`config.mk`:
```
export PLATFORM = asap7
export DESIGN_NAME = control_sequencer
export DESIGN_NICKNAME = d
export VERILOG_FILES = /design/src/rtl/control_sequencer.sv
export SDC_FILE = /design/constraint.sdc
export NUM_CORES = 1
export LEC_CHECK = 0
export BUFFER_PORTS_ARGS = -buffer_cell BUFx2_ASAP7_75t_R
export CORE_MARGIN = 1
export CORE_UTILIZATION = 37
export CORNER = BC
export DETAILED_ROUTE_END_ITERATION = 6
export GPL_TIMING_DRIVEN = 0
export PLACE_DENSITY = 0.77
export SYNTH_ARGS = -nofsm -noshare
export SYNTH_HDL_FRONTEND = slang
export SYNTH_SLANG_ARGS = --single-unit
export TNS_END_PERCENT = 10
```
`constraint.sdc`:
```
# times in ps, capacitances in fF
create_clock -name clock -period 150 [get_ports clock]
set_input_delay 15 -clock clock [delete_from_list [all_inputs] [get_ports clock]]
set_output_delay 15 -clock clock [all_outputs]
set_load 5 [all_outputs]
```
`src/rtl/control_sequencer.sv`:
```
// Moore control sequencer: fetch/decode/execute strobes for the load/store/ALU subset.
// Optional macro MEM_WAIT_EN: Read/Write steps stall until mem_ready; otherwise every step is one cycle.
module control_sequencer (
  input  logic        clock,
  input  logic        clear,
  input  logic [31:0] ir,
  input  logic        mem_ready,
  output logic        Gra,
  output logic        Grb,
  output logic        Grc,
  output logic        Rin,
  output logic        Rout,
  output logic        BAout,
  output logic        Cout,
  output logic        PCout,
  output logic        PCin,
  output logic        IncPC,
  output logic        MARin,
  output logic        MDRin,
  output logic        MDRout,
  output logic        Read,
  output logic        Write,
  output logic        IRin,
  output logic        Yin,
  output logic        Zin,
  output logic        Zlowout,
  output logic [3:0]  alu_op,
  output logic        run
);

  typedef enum logic [3:0] {
    T0 = 4'd0, T1 = 4'd1, T2 = 4'd2, T3 = 4'd3,
    T4 = 4'd4, T5 = 4'd5, T6 = 4'd6, T7 = 4'd7,
    HALT = 4'd8
  } state_t;

  localparam logic [4:0] OP_LD   = 5'b00000;
  localparam logic [4:0] OP_LDI  = 5'b00001;
  localparam logic [4:0] OP_ST   = 5'b00010;
  localparam logic [4:0] OP_ADD  = 5'b00011;
  localparam logic [4:0] OP_SUB  = 5'b00100;
  localparam logic [4:0] OP_AND  = 5'b00101;
  localparam logic [4:0] OP_OR   = 5'b00110;
  localparam logic [4:0] OP_ADDI = 5'b01100;
  localparam logic [4:0] OP_ANDI = 5'b01101;
  localparam logic [4:0] OP_ORI  = 5'b01110;
  localparam logic [4:0] OP_HALT = 5'b11011;

  state_t      state_q;
  logic [4:0]  opcode;
  logic        is_r, is_i, is_ldi, is_ld, is_st, is_halt, uses_alu;
  logic [3:0]  alu_sel;
  logic        mem_ok;
  logic        unused_ir;

  assign opcode    = ir[31:27];
  assign unused_ir = ^ir[26:0];

`ifdef MEM_WAIT_EN
  assign mem_ok = mem_ready;
`else
  logic unused_mem_ready;
  assign mem_ok           = 1'b1;
  assign unused_mem_ready = mem_ready;
`endif

  // Unlisted opcodes fall through every class and therefore execute as nop.
  assign is_r     = (opcode == OP_ADD) || (opcode == OP_SUB) || (opcode == OP_AND) || (opcode == OP_OR);
  assign is_i     = (opcode == OP_ADDI) || (opcode == OP_ANDI) || (opcode == OP_ORI);
  assign is_ldi   = (opcode == OP_LDI);
  assign is_ld    = (opcode == OP_LD);
  assign is_st    = (opcode == OP_ST);
  assign is_halt  = (opcode == OP_HALT);
  assign uses_alu = is_r || is_i || is_ldi || is_ld || is_st;

  always_comb begin
    case (opcode)
      OP_SUB:          alu_sel = 4'b0001;
      OP_AND, OP_ANDI: alu_sel = 4'b0010;
      OP_OR,  OP_ORI:  alu_sel = 4'b0011;
      default:         alu_sel = 4'b0000;
    endcase
  end

  always_ff @(posedge clock) begin
    if (clear) begin
      state_q <= T0;
    end else begin
      case (state_q)
        T0: state_q <= T1;
        T1: if (mem_ok) state_q <= T2;
        T2: state_q <= T3;
        T3: state_q <= uses_alu ? T4 : (is_halt ? HALT : T0);
        T4: state_q <= T5;
        T5: state_q <= (is_ld || is_st) ? T6 : T0;
        T6: begin
          if (is_st) state_q <= T7;
          else if (is_ld) begin
            if (mem_ok) state_q <= T7;
          end else state_q <= T0;
        end
        T7:   if (!is_st || mem_ok) state_q <= T0;
        HALT: state_q <= HALT;
        default: state_q <= T0;
      endcase
    end
  end

  always_comb begin
    {Gra, Grb, Grc, Rin, Rout, BAout, Cout, PCout, PCin, IncPC} = '0;
    {MARin, MDRin, MDRout, Read, Write, IRin, Yin, Zin, Zlowout} = '0;
    alu_op = 4'b0000;
    run    = 1'b0;
    if (!clear) begin
      run = (state_q != HALT);
      case (state_q)
        T0: {PCout, MARin, IncPC, Zin} = 4'b1111;
        T1: {Zlowout, PCin, Read, MDRin} = 4'b1111;
        T2: {MDRout, IRin} = 2'b11;
        T3: begin
          if (is_r || is_i) {Grb, Rout, Yin} = 3'b111;
          else if (uses_alu) {Grb, BAout, Yin} = 3'b111;
        end
        T4: begin
          if (is_r) begin
            {Grc, Rout, Zin} = 3'b111;
            alu_op = alu_sel;
          end else if (is_i) begin
            {Cout, Zin} = 2'b11;
            alu_op = alu_sel;
          end else if (uses_alu) begin
            {Cout, Zin} = 2'b11;
          end
        end
        T5: begin
          if (is_ld || is_st) {Zlowout, MARin} = 2'b11;
          else if (uses_alu) {Zlowout, Gra, Rin} = 3'b111;
        end
        T6: begin
          if (is_ld) {Read, MDRin} = 2'b11;
          else if (is_st) {Gra, Rout, MDRin} = 3'b111;
        end
        T7: begin
          if (is_ld) {MDRout, Gra, Rin} = 3'b111;
          else if (is_st) Write = 1'b1;
        end
        default: ;
      endcase
    end
  end

endmodule

```
==> key figures, run 1 <==
Outcome
  – Status: finished, violations left
  – Failing checks: setup timing

Clocking
  – Worst-Skew Late Latency: about 26 ps
  – CTS tree: built
  – H-tree Lvls: 1
  – Reg clk slew, reported paths: 9 ps
  – Clk buf depth: 2
  – Clock Tree Root: BUFx2
  – Sink Count: 4
  – CTS Buf Count: 3

STA
  – Final period utilization: 129%
  – Max Freq: between 5000 and 6000 MHz
  – Worst Tran Pin Value: a little under 50 ps
  – Fin worst setup slack: -42.9 ps
  – Max-slew violation count: 0
  – Final Hold Viols: 0
  – Final number of setup-violating endpoints: 22
  – Setup Skew: around 1.4 ps
  – Setup TNS: -574 ps
  – Fin crit period: 193 ps
  – Slew margin rel.: between 80 and 90%
  – Unrepaired setup endpoints after global routing: yes
  – WHS: between 30 and 40 ps

Synth
  – Post-synthesis compound-gate area fraction: a little under a quarter
  – Adder-cell share of the synthesized area: around 1.4%
  – Syn_area_per_cell: approximately 0.11 µm²
  – Yosys top cell area share: 12.0%
  – Post-synth cell types: 30
  – Largest family of logic cells by synthesized area: simple AND/OR/NAND/NOR gates
  – Mapped Area: 9.68 µm²
  – Seq/Total Area, Yosys: around an eighth
  – YS warnings: 1
  – Xor/xnor share of the synthesized area: 3.31%
  – Synthesized instance count: 92
  – Simple-gate share of the synthesized area: between 40 and 50%
  – Synth area leaders: DFFHQNx1, AND2x2, BUFx2, OA211x2, AND3x1
  – Yosys reg bits: 4
  – Synth area leader: DFFHQNx1

GRT
  – Total global routing overflow: 0
  – GR Util All Layers: between 5 and 6%
  – Largest net degree at the start of global routing: 11
  – Number of global-route vias before repair: roughly 940
  – First-pass GRT wire length: 378 µm

Cells and area
  – Layout area overhead: 51.7%
  – Largest reg by FF count: state_q
  – Layout cell share with drive strength beyond 1: 62.7%
  – N_diodes: 0
  – Final net count: between 150 and 200
  – Most common cell after layout, fill and taps aside: BUFx3
  – # fillers: around 120
  – Top Registers: state_q (4)
  – Max FFs per register: 4
  – Final Util: about 60%
  – Commonest cells after routing, fill and taps aside: BUFx3, BUFx6f, BUFx2

Routing
  – First-pass DRT Iterations: 2
  – Routed len/inst: around 1.5 µm
  – Remaining antenna violation count: 0
  – Drt total wl: around 240 µm
  – DRT iter0 DRCs: 25
  – Routed vias/inst: 6.08
  – Via count: ~990
  – DRC violations left: 0

Floorplanning
  – Core ar.: roughly 25 µm²
  – Initial Util: around two fifths
  – Die outline width: 7.12 µm
  – Die Ht: approximately 7 µm
  – Boundary pin count: between 50 and 60
  – Std cell rows: 18
  – Die area: 50.6 µm²

Hold path
  – HP Start: ir[31]
  – Hold Path Class: input pin to flop
  – Hold depth: 3
  – Min-Delay Endpoint: state_q[3]

Placed design
  – DP HPWL: about 180 µm
  – RD Place Congestion: around 0.48
  – Count of input and output buffers: 22

Power
  – P_leak: between 10 and 15 nW
  – Pwr dens: between 10000 and 15000 nW/µm²
  – Reg power frac: between 20% and 30%
  – Peak VDD IR: 0.00644 V
  – Logic pwr share: a little over half
  – Final Power: approximately 0.2 mW
  – Switch Pwr: ~0.076 mW
  – P_int: between 0.1 and 0.15 mW
  – Sw frac: a little under two fifths
  – Clock power frac: 26.2%

Worst setup path
  – Reg2reg end: state_q[3]
  – Worst path arrival time: ~180 ps
  – CP endpoint kind: output port
  – CP required: between 100 and 150 ps
  – R2R depth: 4
  – Max Fanout on Critical Path: 8
  – Worst r2r src: state_q[0]
  – Setup slack, reg-to-reg: 22 ps
  – Crit start category: flop
  – Crit path kind: flop to output port

Job
  – MaxCap Viol Count: 0
==> worst max-delay path by stage <==
stage                from  endpoint  slack [ps]  depth (start not counted)
2_1_floorplan  state_q[0]      Rout         -12                          4
3_3_place_gp       ir[30]       Gra         -30                          6
3_5_place_dp       ir[30]       Gra         -30                          6
4_1_cts        state_q[3]       Gra         -42                          5
5_1_grt        state_q[2]       Gra         -47                          5
6_report       state_q[1]       Gra         -43                          5
==> cell usage after synthesis <==
| library cell | count |
|---|---|
| AND4x1 | 4 |
| AOI21x1 | 4 |
| NOR3x1 | 1 |
| OR2x2 | 4 |
| OR3x1 | 3 |
| AND2x2 | 8 |
| AOI211x1 | 1 |
| OAI21x1 | 1 |
| AO221x2 | 1 |
| NOR2x1 | 5 |
| OA211x2 | 5 |
| BUFx2 | 8 |
| AND3x1 | 6 |
| BUFx4f | 2 |
| AND5x1 | 4 |
| NOR2x2 | 1 |
| DFFHQNx1 | 4 |
| OR4x1 | 2 |
| OA21x2 | 3 |
| INVx1 | 9 |
| MAJx2 | 1 |
| AOI22x1 | 1 |
| XNOR2x2 | 1 |
| OR5x1 | 2 |
| AO21x1 | 2 |
| XOR2x2 | 1 |
| OA33x2 | 1 |
| NAND2x1 | 4 |
| TIELOx1 | 1 |
| BUFx6f | 2 |
==> cell type report <==
class | count | area (µm²) | share of cell area (%)
clock buffers | 4 | 0.292 | 1.99
multi-input cells | 66 | 7.32 | 49.9
plain buffers | 12 | 1.24 | 8.44
well taps | 36 | 1.05 | 7.15
tie cells | 2 | 0.0875 | 0.596
flip-flops and latches | 4 | 1.20 | 8.14
repair buffers | 29 | 2.99 | 20.4
inverters | 9 | 0.510 | 3.48
==> metal layers <==
metal	track usage [%]	vias up	routed length, µm
M1	-	391	-
M2	11.7	494	85
M3	11.6	81	118
M4	1.09	19	24
M5	2.82	0	12
M6	0	0	0
M7	0	-	0
==> power by group through the flow <==
stage / clock [mW] / sequential [mW] / combinational, mW
after floorplan: 0 / 0.0457 / 0.0748
after global placement: 0 / 0.0460 / 0.0875
after detailed placement: 0 / 0.0460 / 0.0881
after CTS: 0.0532 / 0.0446 / 0.0989
after global routing: 0.0557 / 0.0446 / 0.109
final: 0.0534 / 0.0446 / 0.106
==> per-stage QoR <==
step | cell area [µm²] | instances | worst slack (ps)
after floorplan | 9.83 | 93 | -12.4
after global placement | 12.5 | 151 | -29.5
after detailed placement | 12.5 | 151 | -30.4
after CTS | 14.0 | 160 | -42.1
after global routing | 14.7 | 162 | -47.2
final | 14.7 | 162 | -42.9
==> logic make-up after synthesis <==
| group | count (synthesis) |
|---|---|
| xor gates and xnor gates | 2 |
| buffers and inverters | 21 |
| adders and majority gates | 1 |
| and+or+nand+nor | 44 |
| DFF | 4 |
| other | 1 |
| AOI/OAI and AO/OA | 19 |
==> what timing repair did <==
item                       4_1_cts  5_1_grt
setup endpoints to repair       22       22
gates resized for setup         38       12
hold buffers                     0        0
pin swaps                        9        5
setup buffers                    5        2
==> worst max-delay path, stage by stage, from the launching register on <==
cell and delay [ps]:
DFFHQNx1 37, BUFx6f 19, OR5x1 44, OR3x1 26
OAI21x1 6, BUFx3 18
Note: power is estimated with default switching activity, not from simulation.
==> inputs of run 2 (changes only) <==
- TNS_END_PERCENT: 10 -> 20
==> run 2 against run 1 <==
Net effect:
- the run still ends with setup timing unresolved
- flip-flop and latch count unchanged
- total power down 1.3%
- register-to-register slack worse by 4 ps
- critical path depth unchanged
- sequential share of layout area about the same
- critical path type unchanged
- critical endpoint unchanged
==> key figures, run 2 (synthesis gave the netlist of run 1 again) <==
GRT
  – GR Util All Layers: 5.85% (was 5.61%)
  – First-pass GRT wire length: 391 µm (was 378 µm)
  – Number of global-route vias before repair: 955 (was 942)
  – Largest net degree at the start of global routing: 11 (unchanged)
  – Total global routing overflow: 0 (unchanged)

Worst setup path
  – R2R depth: 5 (was 4)
  – Max Fanout on Critical Path: 8 (unchanged)
  – Crit path launch: state_q[1] (unchanged)
  – CP endpoint kind: output port (unchanged)
  – Setup slack, reg-to-reg: 18 ps (was 22 ps)
  – CP required: 135 ps (about the same)
  – Reg2reg end: state_q[2] (was state_q[3])
  – Worst path arrival time: 178 ps (about the same)
  – Crit path kind: flop to output port (unchanged)
  – Worst r2r src: state_q[2] (was state_q[0])
  – Crit start category: flop (unchanged)

Clocking
  – H-tree Lvls: 1 (unchanged)
  – Worst-Skew Late Latency: 26 ps (about the same)
  – Reg clk slew, reported paths: 9 ps (about the same)
  – Sink Count: 4 (unchanged)
  – Clk buf depth: 2 (unchanged)
  – Clock Tree Root: BUFx2 (unchanged)
  – CTS Buf Count: 3 (unchanged)
  – # hold bufs at CTS: 0 (unchanged)
  – CTS tree: built (unchanged)

Routing
  – Via count: 1002 (was 985)
  – DRT iter0 DRCs: 12 (was 25)
  – Routed M2 length: 84 µm (was 85 µm)
  – Routed vias/inst: 6.07 (was 6.08)
  – Routed len/inst: 1.51 µm (was 1.49 µm)
  – DRC violations left: 0 (unchanged)
  – First-pass DRT Iterations: 2 (unchanged)
  – Drt total wl: 249 µm (was 241 µm)
  – DR WL M4: 25 µm (was 24 µm)
  – Routed M3 length: 126 µm (was 118 µm)
  – Remaining antenna violation count: 0 (unchanged)

STA
  – Unrepaired setup endpoints after global routing: yes (unchanged)
  – Final period utilization: 129% (about the same)
  – Final Hold Viols: 0 (unchanged)
  – Slew margin rel.: 85.2% (was 84.8%)
  – Max-slew violation count: 0 (unchanged)
  – Max Freq: 5190 MHz (was 5180 MHz)
  – Setup Skew: 1.44 ps (was 1.39 ps)
  – Final number of setup-violating endpoints: 22 (unchanged)
  – Fin crit period: 193 ps (about the same)
  – Worst Tran Pin Value: 47.2 ps (was 48.6 ps)
  – Fin worst setup slack: -42.8 ps (was -42.9 ps)

Cells and area
  – # fillers: 130 (was 122)
  – Commonest cells after routing, fill and taps aside: BUFx3, BUFx2, BUFx6f (was BUFx3, BUFx6f, BUFx2)
  – Multi-input gate area: 7.20 µm² (was 7.32 µm²)
  – Final net count: 165 (was 162)
  – Max FFs per register: 4 (unchanged)
  – Top Registers: state_q (4) (unchanged)
  – Register area: 1.20 µm² (unchanged)
  – Layout area overhead: 52.0% (was 51.7%)
  – N_diodes: 0 (unchanged)
  – Final Util: 59.6% (was 59.5%)
  – Largest reg by FF count: state_q (unchanged)
  – Most common cell after layout, fill and taps aside: BUFx3 (unchanged)
  – Layout cell share with drive strength beyond 1: 62.8% (was 62.7%)

Placed design
  – RD Place Congestion: 0.476 (unchanged)
  – Pre-CTS WS: -30.4 ps (unchanged)
  – Count of input and output buffers: 22 (unchanged)
  – DP HPWL: 176 µm (unchanged)

Hold path
  – Hold Path Class: input pin to flop (unchanged)
  – Min-Delay Endpoint: state_q[3] (unchanged)
  – Hold depth: 3 (unchanged)
  – HP Start: ir[31] (unchanged)

Outcome
  – Status: finished, violations left (unchanged)
  – Failing checks: setup timing (unchanged)

Floorplanning
  – Die outline width: 7.12 µm (unchanged)
  – Die Ht: 7.12 µm (unchanged)
  – Die area: 50.6 µm² (unchanged)
  – Core ar.: 24.7 µm² (unchanged)
  – Std cell rows: 18 (unchanged)
  – Initial Util: 39.2% (unchanged)
  – Boundary pin count: 59 (unchanged)

Power
  – Pwr dens: 13700 nW/µm² (was 13900 nW/µm²)
  – Peak VDD IR: 0.00586 V (was 0.00644 V)
  – P_leak: 11.1 nW (was 11.0 nW)

Job
  – MaxCap Viol Count: 0 (unchanged)
## run 2: cell types whose count changed in the layout (fill, tap and decap cells not counted)
cell / previous run / this run
BUFx3: 21 / 25
AND3x1: 4 / 5
AND3x4: 2 / 1
BUFx2: 10 / 11
BUFx4f: 3 / 2
BUFx6f: 11 / 10
INVx2: 1 / 2
INVx3: 2 / 1
## run 2: how the worst max path moves through the flow
| stage | endpoint | slack (ps) | cells after the start |
|---|---|---|---|
| 4_1_cts | Gra | -42 | 5 |
| 6_report | Gra | -43 | 5 |
| 3_3_place_gp | Gra | -30 | 6 |
| 3_5_place_dp | Gra | -30 | 6 |
| 5_1_grt | Gra | -47 | 5 |
| 2_1_floorplan | Rout | -12 | 4 |
## run 2: critical path, stage by stage (launching register included)
cell,delay [ps]
DFFHQNx1,37
BUFx6f,19
OR5x1,43
OR3x1,26
OAI21x1,6
BUFx3,18
## run 2: stage by stage
step | setup TNS [ps] | cells | power (mW) | hold WS, ps | area, µm²
floorplan | -38.3 | 93 | 0.121 | 53.8 | 9.83
global placement | -173 | 151 | 0.133 | 55.9 | 12.5
detailed placement | -181 | 151 | 0.134 | 55.8 | 12.5
CTS | -569 | 163 | 0.197 | 30.7 | 14.3
global route | -670 | 165 | 0.207 | 31.3 | 14.7
finish | -581 | 165 | 0.201 | 31.3 | 14.7
## run 2: area by class of cell
class                      count  share of cell area [%]
tie                            2                   0.595
timing repair buffer          32                    21.3
sequential                     4                    8.13
multi-input combinational     66                    49.0
clock buffer                   4                    1.98
tap                           36                    7.14
buffer                        12                    8.52
inverter                       9                    3.37
## run 2: power breakdown
group	switching [mW]	internal (mW)
clock	0.0182	0.0348
combinational	0.0555	0.0484
sequential	0.00166	0.0429
## run 2: repair_timing
item | CTS | global route
setup buffers | 8 | 2
resized for setup | 38 | 6
gates cloned | 0 | 0
pin swaps | 7 | 5
setup endpoints to repair | 22 | 22
## run 2: per-layer routing
| layer | share of wire, % | global-route usage, % |
|---|---|---|
| M7 | 0 | 0 |
| M6 | 0 | 0 |
| M5 | 4.8 | 2.73 |
| M4 | 10 | 1.42 |
| M3 | 51 | 12.5 |
| M2 | 34 | 11.6 |
==> inputs of run 3 (changes only) <==
- ABC_AREA: not set -> 1
- CORE_ASPECT_RATIO: not set -> 0.7
- CORE_UTILIZATION: 37 -> 40
- PLACE_DENSITY: 0.77 -> 0.78
==> run 3 against run 2 <==
Net effect:
- the flow still finishes with violations (setup timing)
- maximum frequency decreased by 0.45%
- combinational power increased by 14%
- utilization increased by 1.3 points
- die area increased by 7.4%
- clock power increased by 2%
- total power increased by 9.9%
- flip-flop and latch count unchanged
- largest cell class unchanged
- highest routed layer unchanged
==> key figures, run 3 <==
Hold path
  – Hold depth: 3 (unchanged)
  – Hold Path Class: input pin to flop (unchanged)
  – HP Start: ir[29] (was ir[31])
  – Min-Delay Endpoint: state_q[3] (unchanged)

Power
  – Peak VDD IR: 0.00215 V (was 0.00586 V)
  – Reg power frac: 21.9% (was 22.1%)
  – Switch Pwr: 0.0926 mW (was 0.0753 mW)
  – Clock power frac: 24.5% (was 26.3%)
  – P_int: 0.129 mW (was 0.126 mW)
  – Logic pwr share: 53.6% (was 51.6%)
  – Sw frac: 41.8% (was 37.4%)
  – Pwr dens: 13300 nW/µm² (was 13700 nW/µm²)
  – P_leak: 12.4 nW (was 11.1 nW)

Worst setup path
  – Slowest CP cell: DFFHQNx2 (was OR5x1)
  – CP required: 135 ps (about the same)
  – Crit start category: flop (unchanged)
  – Max Fanout on Critical Path: 5 (was 8)
  – Crit path kind: flop to output port (unchanged)
  – Critical path cell sequence: INVx2 -> NOR2x1 -> AND2x4 -> AO21x1 -> AND2x4 -> OA21x2 -> BUFx6f (was BUFx6f -> OR5x1 -> OR3x1 -> OAI21x1 -> BUFx3)
  – CP endpoint kind: output port (unchanged)
  – Reg2reg end: state_q[3] (was state_q[2])
  – R2R depth: 7 (was 5)
  – Crit path top cell by count: AND2x4
  – Setup slack, reg-to-reg: -18 ps (was 18 ps)
  – Slowest cell delay on critical path: 54 ps (was 43 ps)
  – Worst path arrival time: 179 ps (was 178 ps)
  – Worst r2r src: state_q[0] (was state_q[2])

Cells and area
  – Commonest cells after routing, fill and taps aside: BUFx3, BUFx2, INVx1 (was BUFx3, BUFx2, BUFx6f)
  – Top Registers: state_q (4) (unchanged)
  – N_diodes: 0 (unchanged)
  – Largest reg by FF count: state_q (unchanged)
  – Layout cell share with drive strength beyond 1: 58.6% (was 62.8%)
  – Register area: 1.21 µm² (was 1.20 µm²)
  – Max FFs per register: 4 (unchanged)
  – Most common cell after layout, fill and taps aside: BUFx3 (unchanged)
  – # fillers: 156 (was 130)
  – Layout area overhead: 45.2% (was 52.0%)
  – Final net count: 188 (was 165)
  – Multi-input gate area: 9.21 µm² (was 7.20 µm²)

STA
  – Fin crit period: 194 ps (was 193 ps)
  – Unrepaired setup endpoints after global routing: yes (unchanged)
  – Slew margin rel.: 89.3% (was 85.2%)
  – Final number of setup-violating endpoints: 26 (was 22)
  – Fin worst setup slack: -43.7 ps (was -42.8 ps)
  – Max-slew violation count: 0 (unchanged)
  – Setup TNS: -733 ps (was -581 ps)
  – Setup Skew: 2.34 ps (was 1.44 ps)
  – Final period utilization: 129% (about the same)
  – Max Freq: 5160 MHz (was 5190 MHz)
  – Worst Tran Pin Value: 34.4 ps (was 47.2 ps)
  – Final Hold Viols: 0 (unchanged)

Routing
  – DRC violations left: 0 (unchanged)
  – Via count: 1075 (was 1002)
  – DRT iter0 DRCs: 48 (was 12)
  – Routed vias/inst: 5.84 (was 6.07)
  – First-pass DRT Iterations: 3 (was 2)
  – Remaining antenna violation count: 0 (unchanged)
  – Drt total wl: 270 µm (was 249 µm)
  – Routed len/inst: 1.47 µm (was 1.51 µm)

GRT
  – Largest net degree at the start of global routing: 11 (unchanged)
  – Number of global-route vias before repair: 1027 (was 955)
  – Total global routing overflow: 0 (unchanged)
  – First-pass GRT wire length: 442 µm (was 391 µm)
  – GR Util All Layers: 6.36% (was 5.85%)

Synth
  – Synth area leader: DFFHQNx1 (unchanged)
  – Synth top cells by count: INVx1, AND3x1, NOR2x1 (was INVx1, AND2x2, BUFx2)
  – Async SR Flop Fraction: 0% (unchanged)
  – Count leader, synth: INVx1 (unchanged)
  – YS warnings: 1 (unchanged)
  – Seq/Total Area, Yosys: 10.2% (was 12.0%)
  – Yosys reg bits: 4 (unchanged)
  – Main synth FF type: DFFHQNx1 (unchanged)
  – Syn_area_per_cell: 0.103 µm² (was 0.105 µm²)
  – Yosys top cell area share: 10.2% (was 12.0%)
  – Synthesized instance count: 111 (was 92)
  – Synth area leaders: DFFHQNx1, OAI21x1, AND3x1, NOR2x1, AOI21x1 (was DFFHQNx1, AND2x2, BUFx2, OA211x2, AND3x1)
  – Post-synth cell types: 28 (was 30)
  – Mapped Area: 11.4 µm² (was 9.68 µm²)

Job
  – MaxCap Viol Count: 0 (unchanged)

Clocking
  – Clk buf depth: 2 (unchanged)
  – H-tree Lvls: 1 (unchanged)
  – Clock Tree Root: BUFx2 (unchanged)
  – Sink Count: 4 (unchanged)
  – CTS Buf Count: 3 (unchanged)
  – CTS tree: built (unchanged)
  – Worst-Skew Late Latency: 27 ps (was 26 ps)
  – Reg clk slew, reported paths: 10 ps (was 9 ps)

Floorplanning
  – Initial Util: 41.9% (was 39.2%)
  – Die Ht: 6.48 µm (was 7.12 µm)
  – Die outline width: 8.39 µm (was 7.12 µm)
  – Core ar.: 27.3 µm² (was 24.7 µm²)
  – Boundary pin count: 59 (unchanged)
  – Die area: 54.3 µm² (was 50.6 µm²)
  – Std cell rows: 16 (was 18)

Placed design
  – Count of input and output buffers: 26 (was 22)
  – DP HPWL: 211 µm (was 176 µm)
  – RD Place Congestion: 0.487 (was 0.476)
  – Pre-CTS WS: -30.4 ps (about the same)

Outcome
  – Failing checks: setup timing (unchanged)
  – Status: finished, violations left (unchanged)
-- run 3: changes by cell type after synthesis, sizes merged, moves of 4 or more --
cell | before | now
NOR2 | 6 | 16
INV | 9 | 19
BUF | 12 | 7
OAI21 | 1 | 9
OR2 | 4 | 0
AOI21 | 4 | 8
AND3 | 6 | 12
-- run 3: cell families (layout without fill, tap and decap cells) --
family	after synthesis	in the layout	share of synthesized area (%)
buf+inv	26	66	14.1
simple gates	51	51	46.5
other cells	1	2	0.382
xor+xnor	2	2	2.93
compound gates	27	27	25.9
flops	4	4	10.2
-- run 3: final cells by class --
class | count | share of cell area [%]
buffer | 7 | 4.04
clock buffer | 4 | 1.75
inverter | 19 | 6.14
multi-input combinational | 80 | 55.4
sequential | 4 | 7.28
tap | 32 | 5.61
tie | 2 | 0.526
timing repair buffer | 36 | 19.2
-- run 3: critical path: cells and delay by family (launching register included) --
family / cells / cell delay (ps)
flip-flops: 1 / 54
AND/OR/NAND/NOR: 3 / 43
AO/OA/AOI/OAI: 2 / 29
buffers and inverters: 2 / 23
-- run 3: through the flow --
step                      area (µm²)  hold WS, ps  power (mW)  util (%)  std cells
after floorplan                 11.8         24.2       0.131         -        112
after global placement          14.7         41.1       0.151      53.7        170
after detailed placement        14.7         43.2       0.152      53.7        170
after CTS                       16.3         21.9       0.220      59.6        182
after global routing            16.6         21.8       0.229      60.9        184
final                           16.6         22.3       0.221      60.9        184
-- run 3: power groups by stage --
stage          logic, mW  clock network (mW)  registers [mW]
3_5_place_dp       0.103                   0          0.0492
2_1_floorplan     0.0821                   0          0.0489
6_report           0.119              0.0543          0.0484
5_1_grt            0.123              0.0574          0.0486
3_3_place_gp       0.102                   0          0.0491
4_1_cts            0.116              0.0552          0.0484
-- run 3: how the worst max path moves through the flow --
stage / start / endpoint / slack, ps / cells past startpoint
6_report: state_q[0] / Read / -44 / 7
3_5_place_dp: ir[29] / Yin / -30 / 11
3_3_place_gp: ir[29] / Yin / -29 / 11
5_1_grt: state_q[3] / Read / -48 / 7
2_1_floorplan: state_q[3] / Read / -10 / 6
4_1_cts: state_q[0] / Read / -43 / 7
-- run 3: routing by layer --
metal | routed length (µm) | share of wire [%] | up-vias | global-route usage, %
M1 | - | - | 440 | -
M2 | 95 | 35 | 541 | 13.9
M3 | 130 | 48 | 77 | 12.7
M4 | 34 | 13 | 17 | 2.41
M5 | 11 | 4.1 | 0 | 2.04
M6 | 0 | 0 | 0 | 0
M7 | 0 | 0 | - | 0
-- run 3: timing repair --
item,CTS,global route
endpoints found under the setup margin,22,26
gates cloned,0,0
setup buffers,8,2
resized for setup,32,3
hold endpoints to repair,0,0
hold buffers,0,0
pin swaps,11,4
